$ cat src/rtl/access_arbiter_if.sv
// Bundle of request/grant/resource signals between four requesters and access_arbiter.
interface access_arbiter_if;
    // Handshake: req[i] is a level held for the whole session. grant is registered and one-hot.
    // confirm[g] and user code g are sampled only while the grant is pending. Dropping req[g] ends the session.
    logic [3:0]  req;
    logic [3:0]  confirm;
    logic [31:0] user_bus;
    logic [3:0]  grant;
    logic        regP;
    logic        regQ;
    logic        busy;
    logic        fail;
    logic [3:0]  locked;

    modport master (output req, confirm, user_bus,
                    input  grant, regP, regQ, busy, fail, locked);
    modport slave  (input  req, confirm, user_bus,
                    output grant, regP, regQ, busy, fail, locked);
endinterface

$ cat src/rtl/access_arbiter.sv
// Round-robin password-gated arbiter granting four requesters access to resource P or Q.
// Optional macro ACCESS_ARBITER_LOCKOUT_EN locks out a requester after three denied accesses.
module access_arbiter #(
    parameter logic [7:0]  PASSWORD = 8'b00000011,
    parameter int unsigned TIMEOUT  = 15
) (
    input  logic            clock,
    input  logic            reset,
    access_arbiter_if.slave bus,
    output logic [1:0]      state_dbg
);
    localparam int TW = (TIMEOUT < 2) ? 1 : $clog2(TIMEOUT + 1);

    typedef enum logic [1:0] {IDLE = 2'd0, WAIT = 2'd1, ACTIVE = 2'd2, DENY = 2'd3} state_t;

    state_t          state_q, state_d;
    logic [3:0]      grant_q, grant_d;
    logic [1:0]      g_q, g_d;
    logic [1:0]      last_q, last_d;
    logic [TW-1:0]   timer_q, timer_d;
    logic            regp_q, regp_d;
    logic            regq_q, regq_d;
    logic            fail_q, fail_d;
    logic            busy_q;
    logic            run_q;
    logic            cnt_clr, cnt_inc;
    logic [3:0]      locked_w;
    logic [3:0]      eligible;
    logic [1:0]      sel;
    logic            found;
    logic [7:0]      user_g;

    assign eligible = bus.req & ~locked_w;
    assign user_g   = bus.user_bus[{g_q, 3'b000} +: 8];

    // Search starts one past the last served requester; offset 4 wraps back to it last.
    always_comb begin
        sel   = last_q;
        found = 1'b0;
        for (int k = 1; k <= 4; k++) begin
            if (!found && eligible[last_q + 2'(k)]) begin
                sel   = last_q + 2'(k);
                found = 1'b1;
            end
        end
    end

    always_comb begin
        state_d = state_q;
        grant_d = grant_q;
        g_d     = g_q;
        regp_d  = regp_q;
        regq_d  = regq_q;
        fail_d  = 1'b0;
        timer_d = timer_q;
        last_d  = last_q;
        cnt_clr = 1'b0;
        cnt_inc = 1'b0;
        case (state_q)
            IDLE: begin
                grant_d = '0;
                regp_d  = 1'b0;
                regq_d  = 1'b0;
                if (run_q && found) begin
                    state_d = WAIT;
                    grant_d = 4'b0001 << sel;
                    g_d     = sel;
                    timer_d = '0;
                end
            end
            WAIT: begin
                timer_d = timer_q + TW'(1);
                // Bit 7 picks the resource, so only the low seven bits form the access code.
                if (!bus.req[g_q]) begin
                    state_d = IDLE;
                    grant_d = '0;
                    last_d  = g_q;
                end else if (bus.confirm[g_q] && user_g[6:0] == PASSWORD[6:0]) begin
                    state_d = ACTIVE;
                    regp_d  = ~user_g[7];
                    regq_d  = user_g[7];
                    last_d  = g_q;
                    cnt_clr = 1'b1;
                end else if (bus.confirm[g_q] || timer_q == TW'(TIMEOUT - 1)) begin
                    state_d = DENY;
                    grant_d = '0;
                    fail_d  = 1'b1;
                    last_d  = g_q;
                end
            end
            ACTIVE: begin
                if (!bus.req[g_q]) begin
                    state_d = IDLE;
                    grant_d = '0;
                    regp_d  = 1'b0;
                    regq_d  = 1'b0;
                end
            end
            DENY: begin
                state_d = IDLE;
                cnt_inc = 1'b1;
            end
            default: state_d = IDLE;
        endcase
    end

    // run_q holds off arbitration for one edge after reset release.
    always_ff @(posedge clock or negedge reset) begin
        if (!reset) begin
            state_q <= IDLE;
            grant_q <= '0;
            g_q     <= 2'd0;
            last_q  <= 2'd3;
            timer_q <= '0;
            regp_q  <= 1'b0;
            regq_q  <= 1'b0;
            fail_q  <= 1'b0;
            busy_q  <= 1'b0;
            run_q   <= 1'b0;
        end else begin
            state_q <= state_d;
            grant_q <= grant_d;
            g_q     <= g_d;
            last_q  <= last_d;
            timer_q <= timer_d;
            regp_q  <= regp_d;
            regq_q  <= regq_d;
            fail_q  <= fail_d;
            busy_q  <= (state_d != IDLE);
            run_q   <= 1'b1;
        end
    end

`ifdef ACCESS_ARBITER_LOCKOUT_EN
    logic [1:0] fail_cnt_q [4];
    logic [3:0] locked_q;

    always_ff @(posedge clock or negedge reset) begin
        if (!reset) begin
            for (int i = 0; i < 4; i++) fail_cnt_q[i] <= 2'd0;
            locked_q <= '0;
        end else if (cnt_clr) begin
            fail_cnt_q[g_q] <= 2'd0;
        end else if (cnt_inc && fail_cnt_q[g_q] != 2'd3) begin
            fail_cnt_q[g_q] <= fail_cnt_q[g_q] + 2'd1;
            if (fail_cnt_q[g_q] == 2'd2) locked_q[g_q] <= 1'b1;
        end
    end

    assign locked_w = locked_q;
`else
    logic unused_cnt;
    assign unused_cnt = cnt_clr ^ cnt_inc;
    assign locked_w   = 4'b0000;
`endif

    assign bus.grant  = grant_q;
    assign bus.regP   = regp_q;
    assign bus.regQ   = regq_q;
    assign bus.busy   = busy_q;
    assign bus.fail   = fail_q;
    assign bus.locked = locked_w;
    assign state_dbg  = state_q;
endmodule

$ cat src/flat_wrapper.sv
// flat-port wrapper written by rule: the top's interface ports become plain ports
module access_arbiter_flat 
#(
    parameter logic [7:0]  PASSWORD = 8'b00000011,
    parameter int unsigned TIMEOUT  = 15
)
  (clock, reset, state_dbg, bus_req, bus_confirm, bus_user_bus, bus_grant, bus_regP, bus_regQ, bus_busy, bus_fail, bus_locked);
  access_arbiter_if bus_i ();
  input  logic clock;
  input  logic reset;
  output logic [1:0] state_dbg;
  input wire logic [$bits(bus_i.req)-1:0] bus_req;
  input wire logic [$bits(bus_i.confirm)-1:0] bus_confirm;
  input wire logic [$bits(bus_i.user_bus)-1:0] bus_user_bus;
  output wire logic [$bits(bus_i.grant)-1:0] bus_grant;
  output wire logic [$bits(bus_i.regP)-1:0] bus_regP;
  output wire logic [$bits(bus_i.regQ)-1:0] bus_regQ;
  output wire logic [$bits(bus_i.busy)-1:0] bus_busy;
  output wire logic [$bits(bus_i.fail)-1:0] bus_fail;
  output wire logic [$bits(bus_i.locked)-1:0] bus_locked;
  assign bus_i.req = bus_req;
  assign bus_i.confirm = bus_confirm;
  assign bus_i.user_bus = bus_user_bus;
  assign bus_grant = bus_i.grant;
  assign bus_regP = bus_i.regP;
  assign bus_regQ = bus_i.regQ;
  assign bus_busy = bus_i.busy;
  assign bus_fail = bus_i.fail;
  assign bus_locked = bus_i.locked;
  access_arbiter #(.PASSWORD(PASSWORD), .TIMEOUT(TIMEOUT)) u_core (.clock(clock), .reset(reset), .bus(bus_i), .state_dbg(state_dbg));
endmodule
$ cat config.mk
export PLATFORM = asap7
export DESIGN_NAME = access_arbiter_flat
export DESIGN_NICKNAME = d
export VERILOG_FILES = /design/src/rtl/access_arbiter_if.sv /design/src/rtl/access_arbiter.sv /design/src/flat_wrapper.sv
export SDC_FILE = /design/constraint.sdc
export NUM_CORES = 1
export LEC_CHECK = 0
export BUFFER_PORTS_ARGS = -buffer_cell BUFx2_ASAP7_75t_R
export CAP_MARGIN = 20
export CELL_PAD_IN_SITES_DETAIL_PLACEMENT = 0
export CELL_PAD_IN_SITES_GLOBAL_PLACEMENT = 2
export CORE_MARGIN = 2
export CORE_UTILIZATION = 33
export CORNER = TC
export CTS_BUF_LIST = BUFx4_ASAP7_75t_R BUFx8_ASAP7_75t_R BUFx16f_ASAP7_75t_R
export DETAILED_ROUTE_END_ITERATION = 6
export PLACE_DENSITY = 0.93
export SLEW_MARGIN = 20
export SYNTH_ARGS = -nofsm -noshare
export SYNTH_HDL_FRONTEND = slang
export SYNTH_SLANG_ARGS = --single-unit
$ cat constraint.sdc
# times in ps, capacitances in fF
create_clock -name clock -period 480 [get_ports clock]
set_input_delay 72 -clock clock [delete_from_list [all_inputs] [get_ports clock]]
set_output_delay 72 -clock clock [all_outputs]
set_load 2 [all_outputs]
-- Word level (Yosys, flattened, before mapping)
Cells that the tools add are included.
- $add $sub $neg: 4
- order comparisons: 5
- equal/unequal tests: 12
- shifts and indexed selects: 2
- muxes and demuxes: 48
- bitwise operators: 1
- reduce and logical (&&, ||, !) cells: 18
- operators by type and width (kind ; number):
    32-bit by 6-bit variable part select with 8-bit output ; 1
    2-bit two-way mux ; 12
    4-bit two-way mux ; 6
    1-bit two-way mux ; 19
    2-bit by 3-bit < comparator with 1-bit output (second input constant) ; 5
    1-bit binary-select mux with 2-bit select ; 6
    4-bit one-hot mux with 3 select lines ; 1
    3-bit != test (second input constant) ; 3
    2-bit one-hot mux with 4 select lines ; 1
    4-bit one-hot mux with 2 select lines ; 1
    4-bit AND reduction ; 2
    7-bit by 2-bit equality test with 1-bit output (second input constant) ; 1
    2-bit by 1-bit != test with 1-bit output (second input constant) ; 3
    1-bit one-hot mux with 3 select lines ; 2
    2-bit AND reduction ; 3
    1-bit logical AND ; 5
    2-bit adder (second input constant) ; 2
    4-bit by 1-bit adder with 4-bit output (second input constant) ; 1
    2-bit equality test (second input constant) ; 2
    4-bit equality test (second input constant) ; 1
    2-bit nonzero test ; 2
    1-bit by 2-bit << shifter with 4-bit output (first input constant) ; 1
    1-bit zero test ; 3
    3-bit nonzero test ; 1
    other kinds (6) ; 6
- flip-flop bits (word level): 19
- bits of input ports: 42
- output and inout bits: 14
- logic and storage cells: 100

-- Longest topological paths before layout
Gate-level depths: netlist of the first run.
- depth after elaboration: 17
- gate-level depth with buffers: 7
- depth with buffers taken out: 6

-- Least setup slack after synthesis of the first run
OpenSTA, ideal clock, no wires.
- kind: reg-to-reg
- from: register u_core.g_q[0]
- to: register u_core.grant_q[2] (netlist: u_core.bus.grant[2])
- setup time: 24.2 ps
- data arrival time: 281.6 ps
- path slack: 174.2 ps
- cell stages (with the launch flop): 7
- period minus slack after synthesis: 305.8 ps
- cell sequence: DFFASRHQNx1 -> OA211x2 -> BUFx2 -> OR5x1 -> AO21x2 -> OA211x2 -> AOI21x1
- cells in the longest elaborated chain, start to end: 5
- ends and longest elaborated chain (what ; RTL line ; source):
    from (decl) ; access_arbiter.sv:18 ; logic [1:0] g_q, g_d;
    from (signal assigned) ; access_arbiter.sv:123 ; g_q <= g_d;
    32-bit by 6-bit variable part select with 8-bit output / 1-bit binary-select mux with 2-bit select (equally long branches) ; access_arbiter.sv:34, access_arbiter.sv:78, access_arbiter.sv:84 ;
    7-bit by 2-bit equality test with 1-bit output / 1-bit two-way mux (equally long branches) ; access_arbiter.sv:78, access_arbiter.sv:84 ;
    1-bit logical AND / 1-bit logical OR (equally long branches) ; access_arbiter.sv:78, access_arbiter.sv:84 ;
    3-bit != test (no line) ; n/a ;
    4-bit AND reduction (no line) ; n/a ;
    to (signal assigned) ; access_arbiter.sv:122 ; grant_q <= grant_d;
    to (decl) ; access_arbiter.sv:17 ; logic [3:0] grant_q, grant_d;
Several ways; a longest one is shown, not always the timed one. The select of a mux whose other input is x is not followed.
A chain may end at the register's enable or synchronous reset.

-- Worst setup path in the final report of the first run
- from: register u_core.g_q[1]
- to: register u_core.grant_q[2] (netlist: u_core.bus.grant[2])
Same word-level chain as after synthesis.

==> metrics.md, run 1 <==
| Metric | Value |
|---|---|
| DRT Wirelength | `479 µm` |
| Setup violators final | `0` |
| Vias in the first global route | `1504` |
| Max-cap violation count | `0` |
| Worst Skew | `3.02 ps` |
| Async S/R FF share, synth | `1.00` |
| Cts bufs inserted | `3` |
| Internal power | `0.155 mW` |
| Sequential share of power | `0.329` |
| Antenna Nets Post-Route | `0` |
| CTS Hold Bufs | `0` |
| RSZ-0062 raised after global routing | `false` |
| Synth area leaders | `DFFASRHQNx1 (36%), NAND2x1 (7.1%), INVx1 (6.4%)` |
| Area Overhead vs Synth | `29.6%` |
| XOR/XNOR share of the synthesized area | `0.00808` |
| Worst setup SP type | `flip-flop` |
| Compound-gate portion of the synthesized area | `0.242` |
| Die Span Y | `11.8 µm` |
| Total Power | `0.281 mW` |
| Synth Cell Area | `19.8 µm²` |
| First-pass GRT wire length | `756 µm` |
| Die W | `11.8 µm` |
| Slowest CP cell | `DFFASRHQNx1` |
| Total die area | `138 µm²` |
| Setup crit end kind | `flip-flop` |
| Multi-input gate area | `10.3 µm²` |
| Worst Tran Pin Value | `115 ps` |
| Pleak | `16.9 nW` |
| Final GP Congestion | `0.535` |
| Simple-Gate Fraction of Synth Area | `0.270` |
| Adder-cell share of the synthesized area | `0` |
| Final period util | `0.674` |
| Row cnt | `28` |
| IO buf count | `51` |
| Core area | `58.0 µm²` |
| Fin. max-slew vios | `0` |
| Syn Area/Cell | `0.123 µm²` |
| Register bit total from synthesis | `19` |
| Power per cell area | `10900 mW/mm²` |
| GR Util All Layers | `0.0418` |
| Max clock buf depth | `2` |
| Sequential cell area | `7.20 µm²` |
| Syn. warnings | `1` |
| Root buf cell | `BUFx4` |
| Switching Share | `0.447` |
| Worst hold path class | `in -> async` |
| Seq/Total Area, Yosys | `0.363` |
| Top FF cell, synth | `DFFASRHQNx1` |
| Final min period | `324 ps` |
| Fraction of layout cells with a size suffix above 1 | `0.377` |
| Clk pin slew, worst setup/hold paths | `22 ps` |
| Clock power frac | `0.106` |
| Antenna Cells | `0` |
| Post-synth top area share | `0.363` |
| Slew HR | `0.641` |
| R2R cell count | `6` |
| Top cells by count, synth | `INVx1 (29), DFFASRHQNx1 (19), NAND2x1 (16), AO21x1 (10)` |
| Layout Nets | `271` |
| DR vias | `1618` |
| DRC viols | `0` |
| GR Overflow Total | `0` |
| Post-Synthesis Cells | `161` |
| Worst Path Max Fanout | `14` |
| Post-CTS Resized | `0` |
| Drt wl/cell | `1.69 µm` |
| Post-DP HPWL | `407 µm` |
| Fmax | `3.09 GHz` |
| Comb pwr share | `0.565` |
| CP Cell Sequence | `NAND2x1 > OA211x2 > OR5x1 > AO21x2 > OA211x2 > AOI21x1` |
| Starting Density | `0.342` |
| Arr. time, crit path | `360 ps` |
| CP peak stage delay | `108 ps` |
| Setup TNS | `0 ps` |
| Postcts setup bufs | `0` |
| Top-count cell post-synth | `INVx1` |
| H-tree depth | `1` |
| Peak VDD IR | `2080 µV` |
| DR vias/cell | `5.70` |
| Netlist cell types | `32` |
| Main combinational cell family by area after synthesis | `simple AND/OR/NAND/NOR gates` |
| I/O pin cnt | `56` |
| Sw power | `0.125 mW` |
| # clock sinks | `19` |
| CTS tree | `done` |
| DRT Pass-1 Iters | `3` |
| Fill cells | `346` |
| R2r setup slk | `156 ps` |
| Cell repeated most along the worst path | `OA211x2` |
| Largest net degree at the start of global routing | `20` |
| Biggest area consumer among synthesized cells | `DFFASRHQNx1` |
| Crit Path Class | `reg -> reg` |
| WP data required | `516 ps` |
| Drt first-iter violations | `44` |
| Final hold vios | `0` |
| Run status | `complete, no violations` |
| Clock Latency Late Sink | `52 ps` |
## critical path: cells and delay by family, from the launching register on
family             cells  cell delay (ps)
AOI/OAI and AO/OA      4              137
DFF                    1              108
and+or+nand+nor        2               62
## kinds of logic after synthesis
| kind of cell | Yosys count |
|---|---|
| AOI/OAI and AO/OA | 43 |
| xor gates and xnor gates | 1 |
| buffers and inverters | 41 |
| DFF | 19 |
| other | 2 |
| and+or+nand+nor | 55 |
## metrics by stage
step	area, µm²	hold slack (ps)	instances	setup slack (ps)	util
6_report	25.7	27.8	284	156	0.444
5_1_grt	25.7	30.1	284	148	0.444
4_1_cts	25.7	29.4	284	157	0.444
3_5_place_dp	25.3	58.5	280	154	0.437
3_3_place_gp	25.3	58.5	280	158	0.437
2_1_floorplan	20.8	45.3	183	174	-
## worst paths after layout
check,startpoint,end
hold reg to reg,u_core.bus.grant[2]$_DFFE_PN0P_,u_core.bus.grant[2]$_DFFE_PN0P_
setup / recovery,u_core.g_q[1]$_DFFE_PN0P_,u_core.bus.grant[2]$_DFFE_PN0P_
max in group asynchronous,reset,u_core.last_q[0]$_DFFE_PN1P_
min in group clock,u_core.bus.grant[2]$_DFFE_PN0P_,u_core.bus.grant[2]$_DFFE_PN0P_
setup reg to reg,u_core.g_q[1]$_DFFE_PN0P_,u_core.bus.grant[2]$_DFFE_PN0P_
hold / removal,reset,u_core.bus.grant[1]$_DFFE_PN0P_
## per-layer routing
| layer | vias up | track usage | routed length [µm] |
|---|---|---|---|
| M3 | 87 | 0.0739 | 198 |
| M5 | 0 | 0.0149 | 21 |
| M4 | 22 | 0.0386 | 82 |
| M2 | 853 | 0.0803 | 177 |
| M7 | - | 0 | 0 |
| M6 | 0 | 0 | 0 |
| M1 | 656 | - | - |
## state kept, by name, summed over array words and instances, names as in the netlist
register          flops
u_core.run_q          1
u_core.last_q         2
u_core.g_q            2
u_core.state_dbg      2
u_core.bus.busy       1
u_core.timer_q        4
u_core.bus.regP       1
u_core.bus.regQ       1
u_core.bus.grant      4
u_core.bus.fail       1
## cells in the final DEF, fill, tap and decap left out, types with 5 or more instances in the layout
master        n
NOR2x1        6
OR4x1         8
INVx1        29
AO32x1        5
DFFASRHQNx1  19
AO21x1       10
OA211x2       8
OA21x2        8
BUFx2        51
TIEHIx1      20
NAND2x1      16
AND2x2        6
## power by group through the flow
stage	clock network (mW)	registers, mW	logic (mW)
2_1_floorplan	0	0.0806	0.151
3_3_place_gp	0	0.0939	0.158
3_5_place_dp	0	0.0941	0.159
4_1_cts	0.0302	0.0927	0.159
5_1_grt	0.0316	0.0947	0.167
6_report	0.0298	0.0924	0.158
## cell type report
type                            count  area share
Clock buffer                        4      0.0159
Multi-Input combinational cell     99       0.401
Sequential cell                    19       0.280
Inverter                           31      0.0544
Tie cell                           24      0.0408
Timing Repair Buffer               51       0.145
Tap cell                           56      0.0635
No activity file was read; power rests on OpenSTA's default activity.
==> run 2: changes to the inputs <==
- CORE_UTILIZATION: 33 -> 27
- PLACE_DENSITY: 0.93 -> 0.82
- clock period: 480 -> 270 ps (I/O delays scaled with it)
==> run 2 against run 1 <==
  * Register-to-register slack worse by 180 ps
  * Critical path depth up 1
  * Worst hold slack worse by 15 ps
  * First-iteration DRC count down 32%
  * Fmax up 12%
  * Clock-buffer cell count unchanged
  * Power up 99%
  * Clock skew down 0.10 ps
  * Clock power up 75%
  * Combinational power up 130%
  * Worst setup slack worse by 180 ps
  * Sequential cell count unchanged
  * The flow now finishes with violations (negative setup slack)
  * Critical path type unchanged
==> metrics.md, run 2 (synthesis gave the netlist of run 1 again) <==
| Metric | Value |
|---|---|
| Commonest non-fill, non-tap cell in the layout | `BUFx2` |
| DRC viols | `0` |
| RSZ-0062 raised after global routing | `true` |
| Fill cells | `408` |
| Arr. time, crit path | `323 ps` |
| I/O pin cnt | `56` |
| CP peak stage delay | `61 ps` |
| Final hold vios | `0` |
| Hold WS | `12.6 ps` |
| Final Util | `0.393` |
| DRT Pass-1 Iters | `2` |
| Largest net degree at the start of global routing | `20` |
| Layout Nets | `292` |
| Worst Skew | `2.92 ps` |
| Fraction of layout cells with a size suffix above 1 | `0.434` |
| H-tree depth | `1` |
| Fmax | `3.46 GHz` |
| Peak VDD IR | `3820 µV` |
| CTS tree | `done` |
| Final WS setup | `-19.0 ps` |
| GR Util All Layers | `0.0369` |
| Worst Path Max Fanout | `10` |
| Cts bufs inserted | `3` |
| Inst Count DP | `304` |
| # clock sinks | `19` |
| Run status | `finished, violations left` |
| Final period util | `1.07` |
| WP data required | `304 ps` |
| DRT Wirelength | `486 µm` |
| DR vias/cell | `5.32` |
| Die W | `12.6 µm` |
| Placement Setup Slack | `-18.4 ps` |
| First-pass GRT wire length | `776 µm` |
| Fin. max-slew vios | `0` |
| Critical Path Start | `u_core.g_q[1]$_DFFE_PN0P_` |
| Violated checks | `negative setup slack` |
| Die Span Y | `12.6 µm` |
| Total Power | `0.559 mW` |
| Total die area | `158 µm²` |
| Worst R2R Start | `u_core.g_q[1]$_DFFE_PN0P_` |
| Setup TNS | `-58.1 ps` |
| Buf/Inv on CP | `1` |
| Setup violators final | `8` |
| Worst hold path class | `in -> async` |
| CP Cell Sequence | `BUFx6f > NAND2x1 > OA211x2 > OR5x1 > AO21x2 > OA211x2 > AOI21x1` |
| Drt wl/cell | `1.56 µm` |
| Antenna Cells | `0` |
| Row cnt | `31` |
| Worst setup SP type | `flip-flop` |
| Most frequent cells in the layout | `BUFx2 (52), INVx1 (29), TIEHIx1 (20), DFFASRHQNx1 (19), BUFx3 (18)` |
| Post-DP HPWL | `432 µm` |
| Crit Path Class | `reg -> reg` |
| IO buf count | `51` |
| Worst Tran Pin Value | `88.6 ps` |
| Non-filler instance count after layout | `311` |
| Max clock buf depth | `2` |
| Clk pin slew, worst setup/hold paths | `22 ps` |
| Max-cap violation count | `0` |
| Post-route cell area | `27.9 µm²` |
| Clock Latency Late Sink | `52 ps` |
| Area Overhead vs Synth | `40.6%` |
| Antenna Nets Post-Route | `0` |
| Root buf cell | `BUFx4` |
| Setup crit end kind | `flip-flop` |
| Slew HR | `0.723` |
| GR Overflow Total | `0` |
| Drt first-iter violations | `30` |
| Post-Place Cell Area | `27.2 µm²` |
| Final min period | `289 ps` |
| Power per cell area | `20000 mW/mm²` |
| Pleak | `19.8 nW` |
| Final GP Congestion | `0.536` |
| Slowest CP cell | `DFFASRHQNx1` |
| Cell repeated most along the worst path | `OA211x2` |
| DR vias | `1653` |
| Vias in the first global route | `1554` |
| Starting Density | `0.280` |
| Family with the most delay on the worst path | `compound AO/OA/AOI/OAI gates` |
| Core area | `71.0 µm²` |
==> run 2: worst paths after layout <==
kind | cells after the start | slack (ps) | end
min in group clock | 5 | 56 | u_core.g_q[1]$_DFFE_PN0P_
worst min-delay path | 2 | 13 | u_core.bus.regP$_DFFE_PN0P_
max in group asynchronous | 2 | 210 | u_core.last_q[1]$_DFFE_PN1P_
worst min register to register | 1 | 58 | u_core.bus.grant[2]$_DFFE_PN0P_
worst max-delay path | 7 | -19 | u_core.bus.grant[2]$_DFFE_PN0P_
worst max register to register | 7 | -19 | u_core.bus.grant[2]$_DFFE_PN0P_
==> run 2: what timing repair did <==
item / in CTS / in global routing
hold buffers: 1 / 0
pin swaps: 5 / 3
gates resized for setup: 0 / 1
endpoints found under the setup margin: 7 / 8
hold endpoints to repair: 17 / 0
setup buffers: 2 / 0
==> run 2: power by group <==
part	switching (mW)	internal [mW]
combinational	0.183	0.181
sequential	0.0249	0.117
clock	0.0254	0.0267
==> run 2: layout make-up <==
type | instances | area [µm²] | share of cell area
tie | 24 | 1.05 | 0.0376
tap | 62 | 1.81 | 0.0648
sequential | 19 | 7.20 | 0.258
clock buffer | 4 | 0.408 | 0.0146
inverter | 31 | 1.40 | 0.0502
timing repair buffer | 72 | 5.66 | 0.203
multi-input combinational | 99 | 10.4 | 0.372
==> run 2: layer usage <==
metal	up-vias	track usage	routed length, µm
M6	0	0	0
M5	0	0.00704	12
M2	841	0.0710	179
M7	-	0	0
M1	698	-	-
M3	96	0.0625	195
M4	18	0.0429	99
